**config.mk**
```make
export PLATFORM = asap7
export DESIGN_NAME = ysyx_22041207_mem_arb
export DESIGN_NICKNAME = d
export VERILOG_FILES = /design/src/rtl/ysyx_22041207_pkg.sv /design/src/rtl/ysyx_22041207_arb_req_reg.sv /design/src/rtl/ysyx_22041207_mem_arb.sv
export SDC_FILE = /design/constraint.sdc
export NUM_CORES = 1
export LEC_CHECK = 0
export ABC_AREA = 1
export CAP_MARGIN = 15
export CORE_MARGIN = 1.5
export CORE_UTILIZATION = 40
export CORNER = TC
export CTS_BUF_LIST = BUFx16f_ASAP7_75t_R
export CTS_CLUSTER_SIZE = 12
export DETAILED_ROUTE_END_ITERATION = 6
export DONT_BUFFER_PORTS = 1
export PLACE_DENSITY = 0.57
export RECOVER_POWER = 100
export SLEW_MARGIN = 25
export SYNTH_ARGS = -nofsm -noshare
export SYNTH_HDL_FRONTEND = slang
export SYNTH_HIERARCHICAL = 1
export SYNTH_MINIMUM_KEEP_SIZE = 0
export SYNTH_SLANG_ARGS = --single-unit
```
**constraint.sdc**
```tcl
# times in ps, capacitances in fF
create_clock -name clk -period 258 [get_ports clk]
set_clock_uncertainty 5 [all_clocks]
set_input_delay 0 -clock clk [delete_from_list [all_inputs] [get_ports clk]]
set_output_delay 0 -clock clk [all_outputs]
set_load 2 [all_outputs]
```
**src/rtl/ysyx_22041207_pkg.sv**
```systemverilog
// Shared types and widths for the IF/LS memory arbiter.
package ysyx_22041207_pkg;

  localparam int ADDR_W = 64;
  localparam int DATA_W = 64;

  typedef enum logic [1:0] {
    ST_IDLE  = 2'd0,
    ST_ISSUE = 2'd1,
    ST_WAIT  = 2'd2
  } arb_state_e;

  typedef enum logic {
    OWN_IF = 1'b0,
    OWN_LS = 1'b1
  } arb_owner_e;

endpackage

```
**src/rtl/ysyx_22041207_arb_req_reg.sv**
```systemverilog
// Holds the granted request (address, direction, data, mask, owner) for the
// whole life of a memory transaction so requesters can move on after ready.
module ysyx_22041207_arb_req_reg #(
  parameter int ADDR_W = 64,
  parameter int DATA_W = 64
) (
  input  logic                          clk,
  input  logic                          rst,
  input  logic                          grant_ls,
  input  logic                          grant_if,
  input  logic                          ls_we,
  input  logic [ADDR_W-1:0]             ls_addr,
  input  logic [DATA_W-1:0]             ls_wdata,
  input  logic [7:0]                    ls_wmask,
  input  logic [ADDR_W-1:0]             if_addr,
  output logic [ADDR_W-1:0]             addr_q,
  output logic                          we_q,
  output logic [DATA_W-1:0]             wdata_q,
  output logic [7:0]                    wmask_q,
  output ysyx_22041207_pkg::arb_owner_e owner_q
);
  import ysyx_22041207_pkg::*;

  // Capture the winning requester's fields on the grant edge; fetches are reads.
  always_ff @(posedge clk) begin
    if (rst) begin
      addr_q  <= '0;
      we_q    <= 1'b0;
      wdata_q <= '0;
      wmask_q <= '0;
      owner_q <= OWN_IF;
    end else if (grant_ls) begin
      addr_q  <= ls_addr;
      we_q    <= ls_we;
      wdata_q <= ls_wdata;
      wmask_q <= ls_wmask;
      owner_q <= OWN_LS;
    end else if (grant_if) begin
      addr_q  <= if_addr;
      we_q    <= 1'b0;
      wdata_q <= '0;
      wmask_q <= '0;
      owner_q <= OWN_IF;
    end
  end

endmodule

```
**src/rtl/ysyx_22041207_mem_arb.sv**
```systemverilog
// Memory port arbiter: instruction fetch and load/store share one memory
// port, one transaction outstanding, LS has fixed priority over IF.
// Optional response timeout enabled by defining YSYX_ARB_TIMEOUT_EN.
//
// state    | meaning
// ---------+-------------------------------------------------------
// ST_IDLE  | no transaction; grant LS first, else IF (comb ready)
// ST_ISSUE | mem_req_valid high with latched fields until mem_req_ready
// ST_WAIT  | waiting for mem_resp_valid (or timeout), then route to owner
module ysyx_22041207_mem_arb #(
  parameter int ADDR_W = 64,
  parameter int DATA_W = 64
`ifdef YSYX_ARB_TIMEOUT_EN
  , parameter int TMO_CYC = 255
`endif
) (
  input  logic              clk,
  input  logic              rst,
  input  logic              if_req_valid,
  output logic              if_req_ready,
  input  logic [ADDR_W-1:0] if_addr,
  output logic              if_resp_valid,
  output logic [31:0]       if_resp_data,
  input  logic              ls_req_valid,
  output logic              ls_req_ready,
  input  logic              ls_we,
  input  logic [ADDR_W-1:0] ls_addr,
  input  logic [DATA_W-1:0] ls_wdata,
  input  logic [7:0]        ls_wmask,
  output logic              ls_resp_valid,
  output logic [DATA_W-1:0] ls_resp_data,
  output logic              mem_req_valid,
  input  logic              mem_req_ready,
  output logic              mem_we,
  output logic [ADDR_W-1:0] mem_addr,
  output logic [DATA_W-1:0] mem_wdata,
  output logic [7:0]        mem_wmask,
  input  logic              mem_resp_valid,
  input  logic [DATA_W-1:0] mem_resp_data,
  output logic              pc_delay,
  output logic              arb_err
);
  import ysyx_22041207_pkg::*;

  arb_state_e state_q, state_d;
  arb_owner_e owner_q;
  logic       resp_fire;
  logic       tmo_fire;
  logic       tmo_hit;

  ysyx_22041207_arb_req_reg #(
    .ADDR_W(ADDR_W),
    .DATA_W(DATA_W)
  ) u_req_reg (
    .clk      (clk),
    .rst      (rst),
    .grant_ls (ls_req_ready),
    .grant_if (if_req_ready),
    .ls_we    (ls_we),
    .ls_addr  (ls_addr),
    .ls_wdata (ls_wdata),
    .ls_wmask (ls_wmask),
    .if_addr  (if_addr),
    .addr_q   (mem_addr),
    .we_q     (mem_we),
    .wdata_q  (mem_wdata),
    .wmask_q  (mem_wmask),
    .owner_q  (owner_q)
  );

  // State register.
  always_ff @(posedge clk) begin
    if (rst) state_q <= ST_IDLE;
    else     state_q <= state_d;
  end

  // Next state, grants and memory request strobe.
  always_comb begin
    state_d       = state_q;
    ls_req_ready  = 1'b0;
    if_req_ready  = 1'b0;
    mem_req_valid = 1'b0;
    resp_fire     = 1'b0;
    tmo_fire      = 1'b0;
    case (state_q)
      ST_IDLE: begin
        if (ls_req_valid) begin
          ls_req_ready = 1'b1;
          state_d      = ST_ISSUE;
        end else if (if_req_valid) begin
          if_req_ready = 1'b1;
          state_d      = ST_ISSUE;
        end
      end
      ST_ISSUE: begin
        mem_req_valid = 1'b1;
        if (mem_req_ready) state_d = ST_WAIT;
      end
      ST_WAIT: begin
        if (mem_resp_valid) begin
          resp_fire = 1'b1;
          state_d   = ST_IDLE;
        end else if (tmo_hit) begin
          tmo_fire = 1'b1;
          state_d  = ST_IDLE;
        end
      end
      default: state_d = ST_IDLE;
    endcase
  end

  // Registered one-cycle response to the owner; a timeout answers with zero data.
  always_ff @(posedge clk) begin
    if (rst) begin
      if_resp_valid <= 1'b0;
      ls_resp_valid <= 1'b0;
      if_resp_data  <= '0;
      ls_resp_data  <= '0;
    end else begin
      if_resp_valid <= (resp_fire | tmo_fire) & (owner_q == OWN_IF);
      ls_resp_valid <= (resp_fire | tmo_fire) & (owner_q == OWN_LS);
      if (resp_fire | tmo_fire) begin
        if (owner_q == OWN_IF)
          if_resp_data <= tmo_fire   ? 32'h0 :
                          mem_addr[2] ? mem_resp_data[63:32] : mem_resp_data[31:0];
        else
          ls_resp_data <= (tmo_fire | mem_we) ? '0 : mem_resp_data;
      end
    end
  end

`ifdef YSYX_ARB_TIMEOUT_EN
  logic [7:0] tmo_cnt_q;
  logic       arb_err_q;

  // Down-counter loaded on entry to WAIT; terminal count at zero means TMO_CYC WAIT cycles elapsed.
  always_ff @(posedge clk) begin
    if (rst) begin
      tmo_cnt_q <= '0;
      arb_err_q <= 1'b0;
    end else begin
      if (state_q == ST_ISSUE && mem_req_ready)
        tmo_cnt_q <= 8'(TMO_CYC - 1);
      else if (state_q == ST_WAIT && tmo_cnt_q != 8'd0)
        tmo_cnt_q <= tmo_cnt_q - 8'd1;
      if (tmo_fire) arb_err_q <= 1'b1;
    end
  end

  assign tmo_hit = (tmo_cnt_q == 8'd0);
  assign arb_err = arb_err_q;
`else
  assign tmo_hit = 1'b0;
  assign arb_err = 1'b0;
`endif

  // Hold the PC while a fetch is waiting for a grant or owns the memory port.
  assign pc_delay = (if_req_valid & ~if_resp_valid) |
                    ((state_q != ST_IDLE) & (owner_q == OWN_IF));

  // Requesters must keep a request up until it is accepted.
  a_if_hold: assert property (@(posedge clk) disable iff (rst)
    (if_req_valid && !if_req_ready) |=> if_req_valid);
  a_ls_hold: assert property (@(posedge clk) disable iff (rst)
    (ls_req_valid && !ls_req_ready) |=> ls_req_valid);

endmodule

```
==> results by group, run 1 <==
Timing
  • Max transition margin: 39.8%
  • Tcrit/Tclk final: 103%
  • Final hold violation count: 133
  • Final count of pins violating max slew: 0
  • Minimum clock period: 266 ps
  • RSZ-0062 raised after global routing: true
  • WHS: -76.9 ps
  • FMAX: 3.76 GHz
  • Slew @ Worst Pin: 193 ps
  • Setup ws final: -7.68 ps
  • Setup-failing EPs final: 21

Global route
  • M4 Use GR: 5.90%
  • M2 Use GR: 19.1%
  • Grt peak-use layer: M2
  • Remaining global-route overflow: 0
  • Global-route wire length before repair: 7230 um
  • GR Util All Layers: 9.59%
  • GR Layer Usage M3: 18.4%
  • Vias in the first global route: 12581
  • Largest net degree at the start of global routing: 238

Setup path
  • Data arrival, critical path: 326 ps
  • Most numerous cell on the critical path: BUFx6f
  • CP endpoint kind: flip-flop
  • R2R Setup Slk: -8 ps
  • Worst-case reg-to-reg path depth: 8
  • Crit-path max cell delay: 54 ps
  • WS Path Type: flip-flop to flip-flop
  • Crit Path Max Fanout: 25
  • Critical R2R Capture: ls_resp_data[8]$_SDFFE_PP0P_
  • Slowest cell on crit path: DFFHQNx1
  • WP data required: 318 ps
  • Setup crit start kind: flip-flop
  • CP cell instances: BUFx3 > INVx2 > NAND3x2 > BUFx6f > NOR2x2 > BUFx6f > NAND2x1 > AOI21x1
  • Worst r2r src: state_q[1]$_SDFFE_PP0P_

Worst hold path
  • Hold endpoint: u_req_reg/addr_q[1]$_SDFFE_PP0P_
  • Hold Startpoint: rst
  • Worst Hold Class: primary input to flip-flop
  • Hold Path Depth: 1

Job
  • Max-Cap Viols: 0

Placed design
  • I/O Buffers: 0
  • Hpwl dp: 3560 um
  • Pre-CTS setup slack: 13.1 ps
  • Dpl cells: 1583
  • RePlAce Congestion: 0.572

Clock tree
  • Clk root buf: BUFx16f
  • CTS Buf Count: 23
  • Clock Sinks: 238
  • Max H-tree Level: 1
  • Clock Latency Late Sink: 77 ps
  • CTS tree: done
  • Worst-path clk slew: 11 ps
  • Clock Tree Buf Depth: 3

Detailed routing
  • Routed WL per cell: 2.41 um
  • Vias per cell: 6.59
  • Drt pass-1 iters: 4
  • M3 wire len: 2620 um
  • WL final: 5680 um
  • Residual DRC: 0
  • Via count: 15498
  • Wire length on M2: 1790 um
  • M4 WL: 860 um
  • DRT antenna net count: 0
  • Drt initial violations: 174

Yosys
  • Syn_nets: 1765
  • Synthesized cell area: 181 um2
  • Yosys reg bits: 238
  • Ys Warns: 33
  • Synth Instances: 1494
  • Syn avg cell area: 0.121 um2
  • Sequential area share after synthesis: 38.3%
  • Distinct cell type count after synthesis: 22

Finish
  • Most frequent cells in the layout: 715 x BUFx2, 301 x INVx1, 238 x DFFHQNx1
  • Finished Layout Cells: 2353
  • Fill cell count: 1937
  • Share of cells above drive strength 1: 42.0%
  • Total Nets Final: 2469
  • Area delta synth->final: 38.3%
  • Antenna cells: 0
  • Commonest non-fill, non-tap cell in the layout: BUFx2

Die
  • Ports: 511
  • Die area: 589 um2
  • Initial core utilization: 40.5%
  • Core Box Area: 447 um2
  • Height of the die: 24.3 um
  • Rows: 78
  • Chip width: 24.3 um

Status
  • Failing checks: negative hold slack, negative setup slack
  • Status: finished, violations left

Power
  • Worst IR drop on VDD: 0.00692 V
  • P_leak: 0.233 uW
  • Power Density: 11800 nW/um2
==> cell type report <==
| type | instances | area (um2) | share of cell area (%) |
|---|---|---|---|
| clock buffer | 23 | 7.38 | 2.95 |
| clock inverter | 1 | 0.0583 | 0.0233 |
| inverter | 307 | 13.6 | 5.41 |
| multi-input combinational | 838 | 90.5 | 36.1 |
| sequential | 238 | 69.4 | 27.7 |
| tap | 156 | 4.55 | 1.82 |
| tie | 1 | 0.0437 | 0.0175 |
| timing repair buffer | 789 | 65.0 | 26.0 |
==> worst max-delay path: cells and delay by family, from the launching register on <==
kind	cells	cell delay [ps]
buffers and inverters	4	91
AND/OR/NAND/NOR	3	74
flip-flops	1	54
AO/OA/AOI/OAI	1	12
==> sequential cells by signal (all words and copies together), names as in the netlist <==
signal and count:
u_req_reg/wdata_q 64, state_q 2, u_req_reg/addr_q 64, ls_resp_data 64
if_resp_data 32, u_req_reg/owner_q 1, ls_resp_valid 1, u_req_reg/we_q 1
if_resp_valid 1, u_req_reg/wmask_q 8
==> where the power goes <==
group	switching, uW	internal (uW)
clock	417	610
combinational	411	325
sequential	15.5	1180
total	843	2110
==> cells in the mapped netlist <==
cell type	number	area, um2
BUFx6f	15	2.19
OA21x2	1	0.102
OAI21x1	128	14.9
INVx1	306	13.4
NOR2x2	2	0.292
TIELOx1	1	0.0437
AO21x1	1	0.0875
NAND2x1	193	16.9
BUFx3	22	1.92
NAND3x2	1	0.292
OR3x1	1	0.0875
AND2x2	67	5.86
BUFx2	63	4.59
NOR2x1	141	12.3
DFFHQNx1	238	69.4
INVx2	1	0.0583
AND3x1	3	0.262
AOI22x1	73	10.6
AOI21x1	225	26.2
NOR3x1	1	0.160
OAI22x1	1	0.146
BUFx4f	10	1.17
==> layer usage <==
metal	up-vias	share of wire [%]
M1	5977	-
M2	8016	32
M3	1174	46
M4	331	15
M5	0	7.3
M6	0	0
M7	-	0
==> stage by stage <==
step | total power [uW] | setup TNS [ps] | hold slack (ps) | area (um2) | util [%]
2_1_floorplan | 1650 | -60.8 | 1.35 | 181 | -
6_report | 2960 | -63.1 | -76.9 | 250 | 56.0
5_1_grt | 3030 | -1067 | -81.1 | 250 | 56.0
4_1_cts | 2790 | 0 | -66.7 | 213 | 47.7
3_5_place_dp | 1670 | 0 | 1.94 | 182 | 40.8
3_3_place_gp | 1670 | 0 | 1.56 | 182 | 40.8
==> worst max-delay path by stage <==
stage,startpoint,to,slack (ps),cells past startpoint
floorplan,state_q[0]$_SDFFE_PP0P_,u_req_reg/addr_q[10]$_SDFFE_PP0P_,-1,8
global placement,state_q[1]$_SDFFE_PP0P_,u_req_reg/addr_q[25]$_SDFFE_PP0P_,15,7
detailed placement,state_q[1]$_SDFFE_PP0P_,u_req_reg/addr_q[27]$_SDFFE_PP0P_,13,7
CTS,state_q[1]$_SDFFE_PP0P_,u_req_reg/wdata_q[21]$_SDFFE_PP0P_,4,6
global route,state_q[1]$_SDFFE_PP0P_,ls_resp_data[26]$_SDFFE_PP0P_,-13,9
finish,state_q[1]$_SDFFE_PP0P_,ls_resp_data[8]$_SDFFE_PP0P_,-8,8
==> logic make-up after synthesis <==
family                 synth area share, %
AO/OA/AOI/OAI                         28.8
buffers and inverters                 12.9
flip-flops                            38.3
other                               0.0242
AND/OR/NAND/NOR                       20.0
==> what timing repair did <==
item	4_1_cts	5_1_grt
endpoints found under the setup margin	0	115
setup buffers	0	20
hold buffers	322	393
hold endpoints to repair	237	211
gates resized for setup	0	66
(Power assumes the default switching activity.)
==> run 2: changes to the inputs <==
--- a/config.mk
+++ b/config.mk
@@ -10,7 +10,6 @@
 export CORE_MARGIN = 1.5
 export CORE_UTILIZATION = 40
 export CORNER = TC
-export CTS_BUF_LIST = BUFx16f_ASAP7_75t_R
 export CTS_CLUSTER_SIZE = 12
 export DETAILED_ROUTE_END_ITERATION = 6
 export DONT_BUFFER_PORTS = 1
==> run 2 against run 1 <==
  * The flow still finishes with violations (negative hold slack, negative setup slack)
  * Sequential cell count unchanged
  * Combinational power increased by 1%
  * Wire length increased by 0.16%
  * Maximum frequency increased by 0.29%
  * Sequential share of layout area decreased by 0.068 points
  * Utilization increased by 0.14 points
  * Die area unchanged
  * Global-route usage about the same
==> results by group, run 2 (synthesis results as in run 1) <==
Status
  • Status: finished, violations left
  • Failing checks: negative hold slack, negative setup slack

Finish
  • Area delta synth->final: 38.7%
  • Most frequent cells in the layout: 737 x BUFx2, 301 x INVx1, 238 x DFFHQNx1
  • Total Nets Final: 2478
  • Commonest non-fill, non-tap cell in the layout: BUFx2
  • Biggest regs: ls_resp_data: 64 flops, u_req_reg/addr_q: 64 flops, u_req_reg/wdata_q: 64 flops
  • Fill cell count: 2011
  • Antenna cells: 0
  • Share of cells above drive strength 1: 42.1%

Detailed routing
  • Drt initial violations: 246
  • Vias per cell: 6.51
  • Residual DRC: 0
  • Drt pass-1 iters: 4
  • Routed WL per cell: 2.38 um
  • M3 wire len: 2620 um
  • DRT antenna net count: 0
  • Wire length on M2: 1820 um
  • WL final: 5690 um
  • Via count: 15537
  • M4 WL: 815 um

Timing
  • Max transition margin: 37.1%
  • Final hold violation count: 224
  • Setup ws final: -6.93 ps
  • WHS: -87.6 ps
  • FMAX: 3.77 GHz
  • Tcrit/Tclk final: 103%
  • Minimum clock period: 265 ps
  • Setup-failing EPs final: 103
  • Setup TNS: -280 ps
  • RSZ-0062 raised after global routing: true
  • Final count of pins violating max slew: 0
  • Slew @ Worst Pin: 201 ps

Power
  • Worst IR drop on VDD: 0.00908 V
  • P_leak: 0.230 uW
  • Power Density: 11700 nW/um2

Setup path
  • CP endpoint kind: flip-flop
  • Data arrival, critical path: 344 ps
  • Crit Path Max Fanout: 8
  • WP buf/inv: 4
  • WS Path Type: flip-flop to flip-flop
  • Worst path depth: 9
  • Critical path's top delay family: buffers and inverters
  • Crit-path max cell delay: 55 ps
  • WP data required: 337 ps
  • Setup crit start kind: flip-flop
  • Worst-case reg-to-reg path depth: 9
  • CP cell instances: BUFx3 > AND2x4 > AND3x4 > INVx2 > NOR2x2 > BUFx6f > BUFx12f > AOI21x1 > AOI21x1
  • Slowest cell on crit path: DFFHQNx1
  • Most numerous cell on the critical path: AOI21x1

Worst hold path
  • Worst Hold Class: primary input to flip-flop
  • Hold Path Depth: 3

Global route
  • Grt peak-use layer: M2
  • GR Util All Layers: 9.64%
  • Largest net degree at the start of global routing: 238
  • Global-route wire length before repair: 7270 um
  • M4 Use GR: 6.13%
  • GR Layer Usage M3: 18.4%
  • Remaining global-route overflow: 0
  • Vias in the first global route: 12727
  • M2 Use GR: 19.1%

Die
  • Ports: 511
  • Core Box Area: 447 um2
  • Chip width: 24.3 um
  • Initial core utilization: 40.5%
  • Die area: 589 um2
  • Rows: 78
  • Height of the die: 24.3 um

Clock tree
  • Worst-path clk slew: 16 ps
  • Clock Sinks: 238
  • Max H-tree Level: 1
  • CTS tree: done
  • Clk root buf: BUFx4
  • Clock Tree Buf Depth: 3
  • Clock Latency Late Sink: 104 ps
  • CTS Buf Count: 30

Placed design
  • Pre-CTS setup slack: 13.1 ps
  • RePlAce Congestion: 0.572
  • I/O Buffers: 0
  • Hpwl dp: 3560 um

Job
  • Max-Cap Viols: 0
-- run 2: cell types whose count changed in the layout (fill, tap and decap cells not counted), moves of 5 or more --
| cell | previous run | this run |
|---|---|---|
| NAND2x2 | 29 | 12 |
| BUFx8 | 2 | 29 |
| BUFx4f | 2 | 7 |
| BUFx16f | 31 | 5 |
| BUFx3 | 29 | 19 |
| BUFx10 | 2 | 9 |
| BUFx2 | 715 | 737 |
| AND2x2 | 65 | 59 |
| NAND2x1 | 164 | 181 |
| AND2x4 | 2 | 8 |
-- run 2: through the flow --
step | total power, uW | instances | util (%) | area (um2)
4_1_cts | 2760 | 1966 | 48.0 | 215
5_1_grt | 3030 | 2386 | 56.2 | 251
2_1_floorplan | 1650 | 1494 | - | 181
3_5_place_dp | 1670 | 1583 | 40.8 | 182
3_3_place_gp | 1670 | 1583 | 40.8 | 182
6_report | 2950 | 2386 | 56.2 | 251
-- run 2: final cells by class --
| class | count | area (um2) | area share (%) |
|---|---|---|---|
| multi-input combinational | 838 | 89.8 | 35.8 |
| sequential | 238 | 69.4 | 27.6 |
| timing repair buffer | 791 | 65.3 | 26.0 |
| inverter | 307 | 13.6 | 5.40 |
| clock buffer | 55 | 8.37 | 3.33 |
| tap | 156 | 4.55 | 1.81 |
| tie | 1 | 0.0437 | 0.0174 |
-- run 2: final timing paths --
check	start	to	slack, ps
worst min register to register	ls_resp_data[41]$_SDFFE_PP0P_	ls_resp_data[41]$_SDFFE_PP0P_	69
worst max-delay path	state_q[1]$_SDFFE_PP0P_	u_req_reg/addr_q[55]$_SDFFE_PP0P_	-7
worst min-delay path	if_addr[13]	u_req_reg/addr_q[13]$_SDFFE_PP0P_	-88
worst max register to register	state_q[1]$_SDFFE_PP0P_	u_req_reg/addr_q[55]$_SDFFE_PP0P_	-7
-- run 2: report_power, final --
part	total, uW	switching [uW]	internal [uW]
sequential	1180	15.3	1170
clock	1020	411	604
combinational	747	418	329
-- run 2: timing repair --
action / CTS / global route
setup buffers: 0 / 8
hold buffers: 328 / 398
gates cloned: 0 / 13
endpoints found under the hold margin: 238 / 238
endpoints found under the setup margin: 1 / 158
pin swaps: 0 / 40
resized for setup: 6 / 69
-- run 2: worst register-to-register path, delay by kind of cell, from the launching register on --
family / cells / stage delay (ps)
buffers and inverters: 4 / 89
flip-flops: 1 / 55
AND/OR/NAND/NOR: 3 / 69
AO/OA/AOI/OAI: 2 / 28
-- run 2: metal layers --
metal  vias to the layer above  share of wire (%)
M1                        6018                  -
M2                        8017                 32
M3                        1159                 46
M4                         343                 14
M5                           0                7.7
M6                           0                  0
M7                           -                  0
==> run 3: changes to the inputs <==
--- a/config.mk
+++ b/config.mk
@@ -13,8 +13,8 @@
 export CTS_CLUSTER_SIZE = 12
 export DETAILED_ROUTE_END_ITERATION = 6
 export DONT_BUFFER_PORTS = 1
-export PLACE_DENSITY = 0.57
-export RECOVER_POWER = 100
+export PLACE_DENSITY_LB_ADDON = 0.25
+export RECOVER_POWER = 50
 export SLEW_MARGIN = 25
 export SYNTH_ARGS = -nofsm -noshare
 export SYNTH_HDL_FRONTEND = slang
==> run 3 against run 2 <==
  * The run ends with negative hold slack, max-slew violations, negative setup slack unresolved
  * Design area decreased by 0.86%
  * Highest routed layer is now M7
  * Maximum frequency decreased by 18%
  * Utilization decreased by 0.48 points
  * Critical path type is now primary input to flip-flop
  * Wire length decreased by 0.56%
==> results by group, run 3 (synthesis results as in run 1) <==
Placed design
  • RePlAce Congestion: 0.567
  • DP Area: 182 um2
  • Hpwl dp: 3670 um
  • I/O Buffers: 0

Finish
  • Fill cell count: 2028
  • Most frequent cells in the layout: 738 x BUFx2, 302 x INVx1, 238 x DFFHQNx1
  • Share of cells above drive strength 1: 42.1%
  • Final Instance Area: 249 um2
  • Commonest non-fill, non-tap cell in the layout: BUFx2
  • Biggest regs: ls_resp_data: 64 flops, u_req_reg/addr_q: 64 flops, u_req_reg/wdata_q: 64 flops
  • Area delta synth->final: 37.5%
  • Final Core Density: 55.7%
  • Total Nets Final: 2481
  • Antenna cells: 0

Die
  • Core Box Area: 447 um2
  • Rows: 78
  • Ports: 511
  • Initial core utilization: 40.5%
  • Die area: 589 um2
  • Chip width: 24.3 um
  • Height of the die: 24.3 um

Power
  • Gate power share: 24.8%
  • Clock power share: 34.5%
  • Seq pwr share: 40.7%
  • Switching pwr: 839 uW
  • Sw Share: 28.9%
  • P_leak: 0.225 uW
  • Int Power: 2070 uW
  • Worst IR drop on VDD: 0.00627 V
  • Power Density: 11700 nW/um2

Setup path
  • WS Path Type: primary input to flip-flop
  • Worst r2r src: state_q[0]$_SDFFE_PP0P_
  • Data arrival, critical path: 406 ps
  • Crit Path Max Fanout: 94
  • WP data required: 342 ps
  • CP endpoint kind: flip-flop
  • Setup crit start kind: primary input
  • Launch point of the worst path: rst

Timing
  • Slew @ Worst Pin: 325 ps
  • Setup-failing EPs final: 49
  • Tcrit/Tclk final: 125%
  • FMAX: 3.11 GHz
  • Final hold violation count: 229
  • Setup ws final: -63.7 ps
  • Final count of pins violating max slew: 10
  • Minimum clock period: 322 ps
  • RSZ-0062 raised after global routing: true
  • Max transition margin: -1.48%
  • WHS: -88.5 ps

Job
  • Max-Cap Viols: 0

Detailed routing
  • Drt initial violations: 188
  • Residual DRC: 0
  • Vias per cell: 6.55
  • Drt pass-1 iters: 4
  • WL final: 5660 um
  • Routed WL per cell: 2.37 um
  • DRT antenna net count: 0
  • Via count: 15644

Global route
  • Largest net degree at the start of global routing: 238
  • Remaining global-route overflow: 0
  • GR Util All Layers: 9.70%
  • Global-route wire length before repair: 7310 um
  • Vias in the first global route: 12650

Clock tree
  • Clock Latency Late Sink: 105 ps
  • Clock Tree Buf Depth: 3
  • CTS Buf Count: 30
  • Max H-tree Level: 1
  • CTS tree: done
  • Clock Sinks: 238
  • Worst-path clk slew: 16 ps
  • Clk root buf: BUFx4

Worst hold path
  • Hold Startpoint: ls_addr[46]
  • Worst Hold Class: primary input to flip-flop

Status
  • Status: finished, violations left
  • Failing checks: negative hold slack, max-slew violations, negative setup slack
## run 3: cell types whose count changed in the layout (fill, tap and decap cells not counted), moves of 2 or more
cell and delta:
AND2x2 +8, AND2x4 -8, BUFx3 +5, BUFx16f -3, BUFx24 -3, BUFx6f +2
INVx2 -2
## run 3: timing repair
action	in CTS	in global routing
setup buffers	2	4
hold buffers	330	399
gates cloned	0	3
pin swaps	2	11
resized for setup	9	45
endpoints found under the setup margin	27	150
endpoints found under the hold margin	238	237
## run 3: power by group through the flow
| stage | Clock [uW] | Sequential [uW] | Combinational (uW) |
|---|---|---|---|
| after floorplan | 0 | 1220 | 433 |
| after global placement | 0 | 1220 | 450 |
| after detailed placement | 0 | 1220 | 453 |
| after CTS | 1010 | 1180 | 560 |
| after global routing | 1050 | 1180 | 750 |
| final | 1000 | 1180 | 720 |
## run 3: worst paths after layout
kind	depth (start not counted)	slack, ps	to
setup / recovery	7	-64	ls_resp_valid$_SDFF_PP0_
hold / removal	3	-89	u_req_reg/addr_q[46]$_SDFFE_PP0P_
setup reg to reg	6	-2	u_req_reg/wdata_q[5]$_SDFFE_PP0P_
hold reg to reg	3	68	ls_resp_data[28]$_SDFFE_PP0P_
## run 3: area by class of cell
cell class,count,area [um2],share of cell area [%]
multi-input combinational,838,89.4,35.9
sequential,238,69.4,27.9
timing repair buffer,794,63.8,25.6
inverter,307,13.6,5.45
clock buffer,52,8.11,3.26
tap,156,4.55,1.83
clock inverter,1,0.0729,0.0293
tie,1,0.0437,0.0176
## run 3: per-stage QoR
stage / setup WS, ps / total power (uW) / std cells / hold WS [ps] / TNS, ps
final: -63.7 / 2910 / 2387 / -88.5 / -1083
after global routing: -7.92 / 2990 / 2387 / -96.9 / -213
after CTS: -1.67 / 2750 / 1978 / -101 / -4.15
after detailed placement: 5.38 / 1670 / 1593 / 1.94 / 0
after global placement: 7.85 / 1670 / 1593 / 1.64 / 0
after floorplan: -1.22 / 1650 / 1494 / 1.35 / -60.8
## run 3: worst max-delay path, cell delays in order
cell,delay (ps)
BUFx2,15
BUFx2,26
BUFx24,33
BUFx24,77
INVx1,36
BUFx2,28
AND2x2,19
## run 3: routing by layer
layer,vias to the layer above,wire length [um],track usage [%],part of all wire (%)
M7,-,2,0,0.035
M6,2,0,0,0
M5,2,439,4.28,7.8
M4,365,810,5.54,14
M3,1179,2600,18.6,46
M2,8074,1800,19.5,32
M1,6022,-,-,-
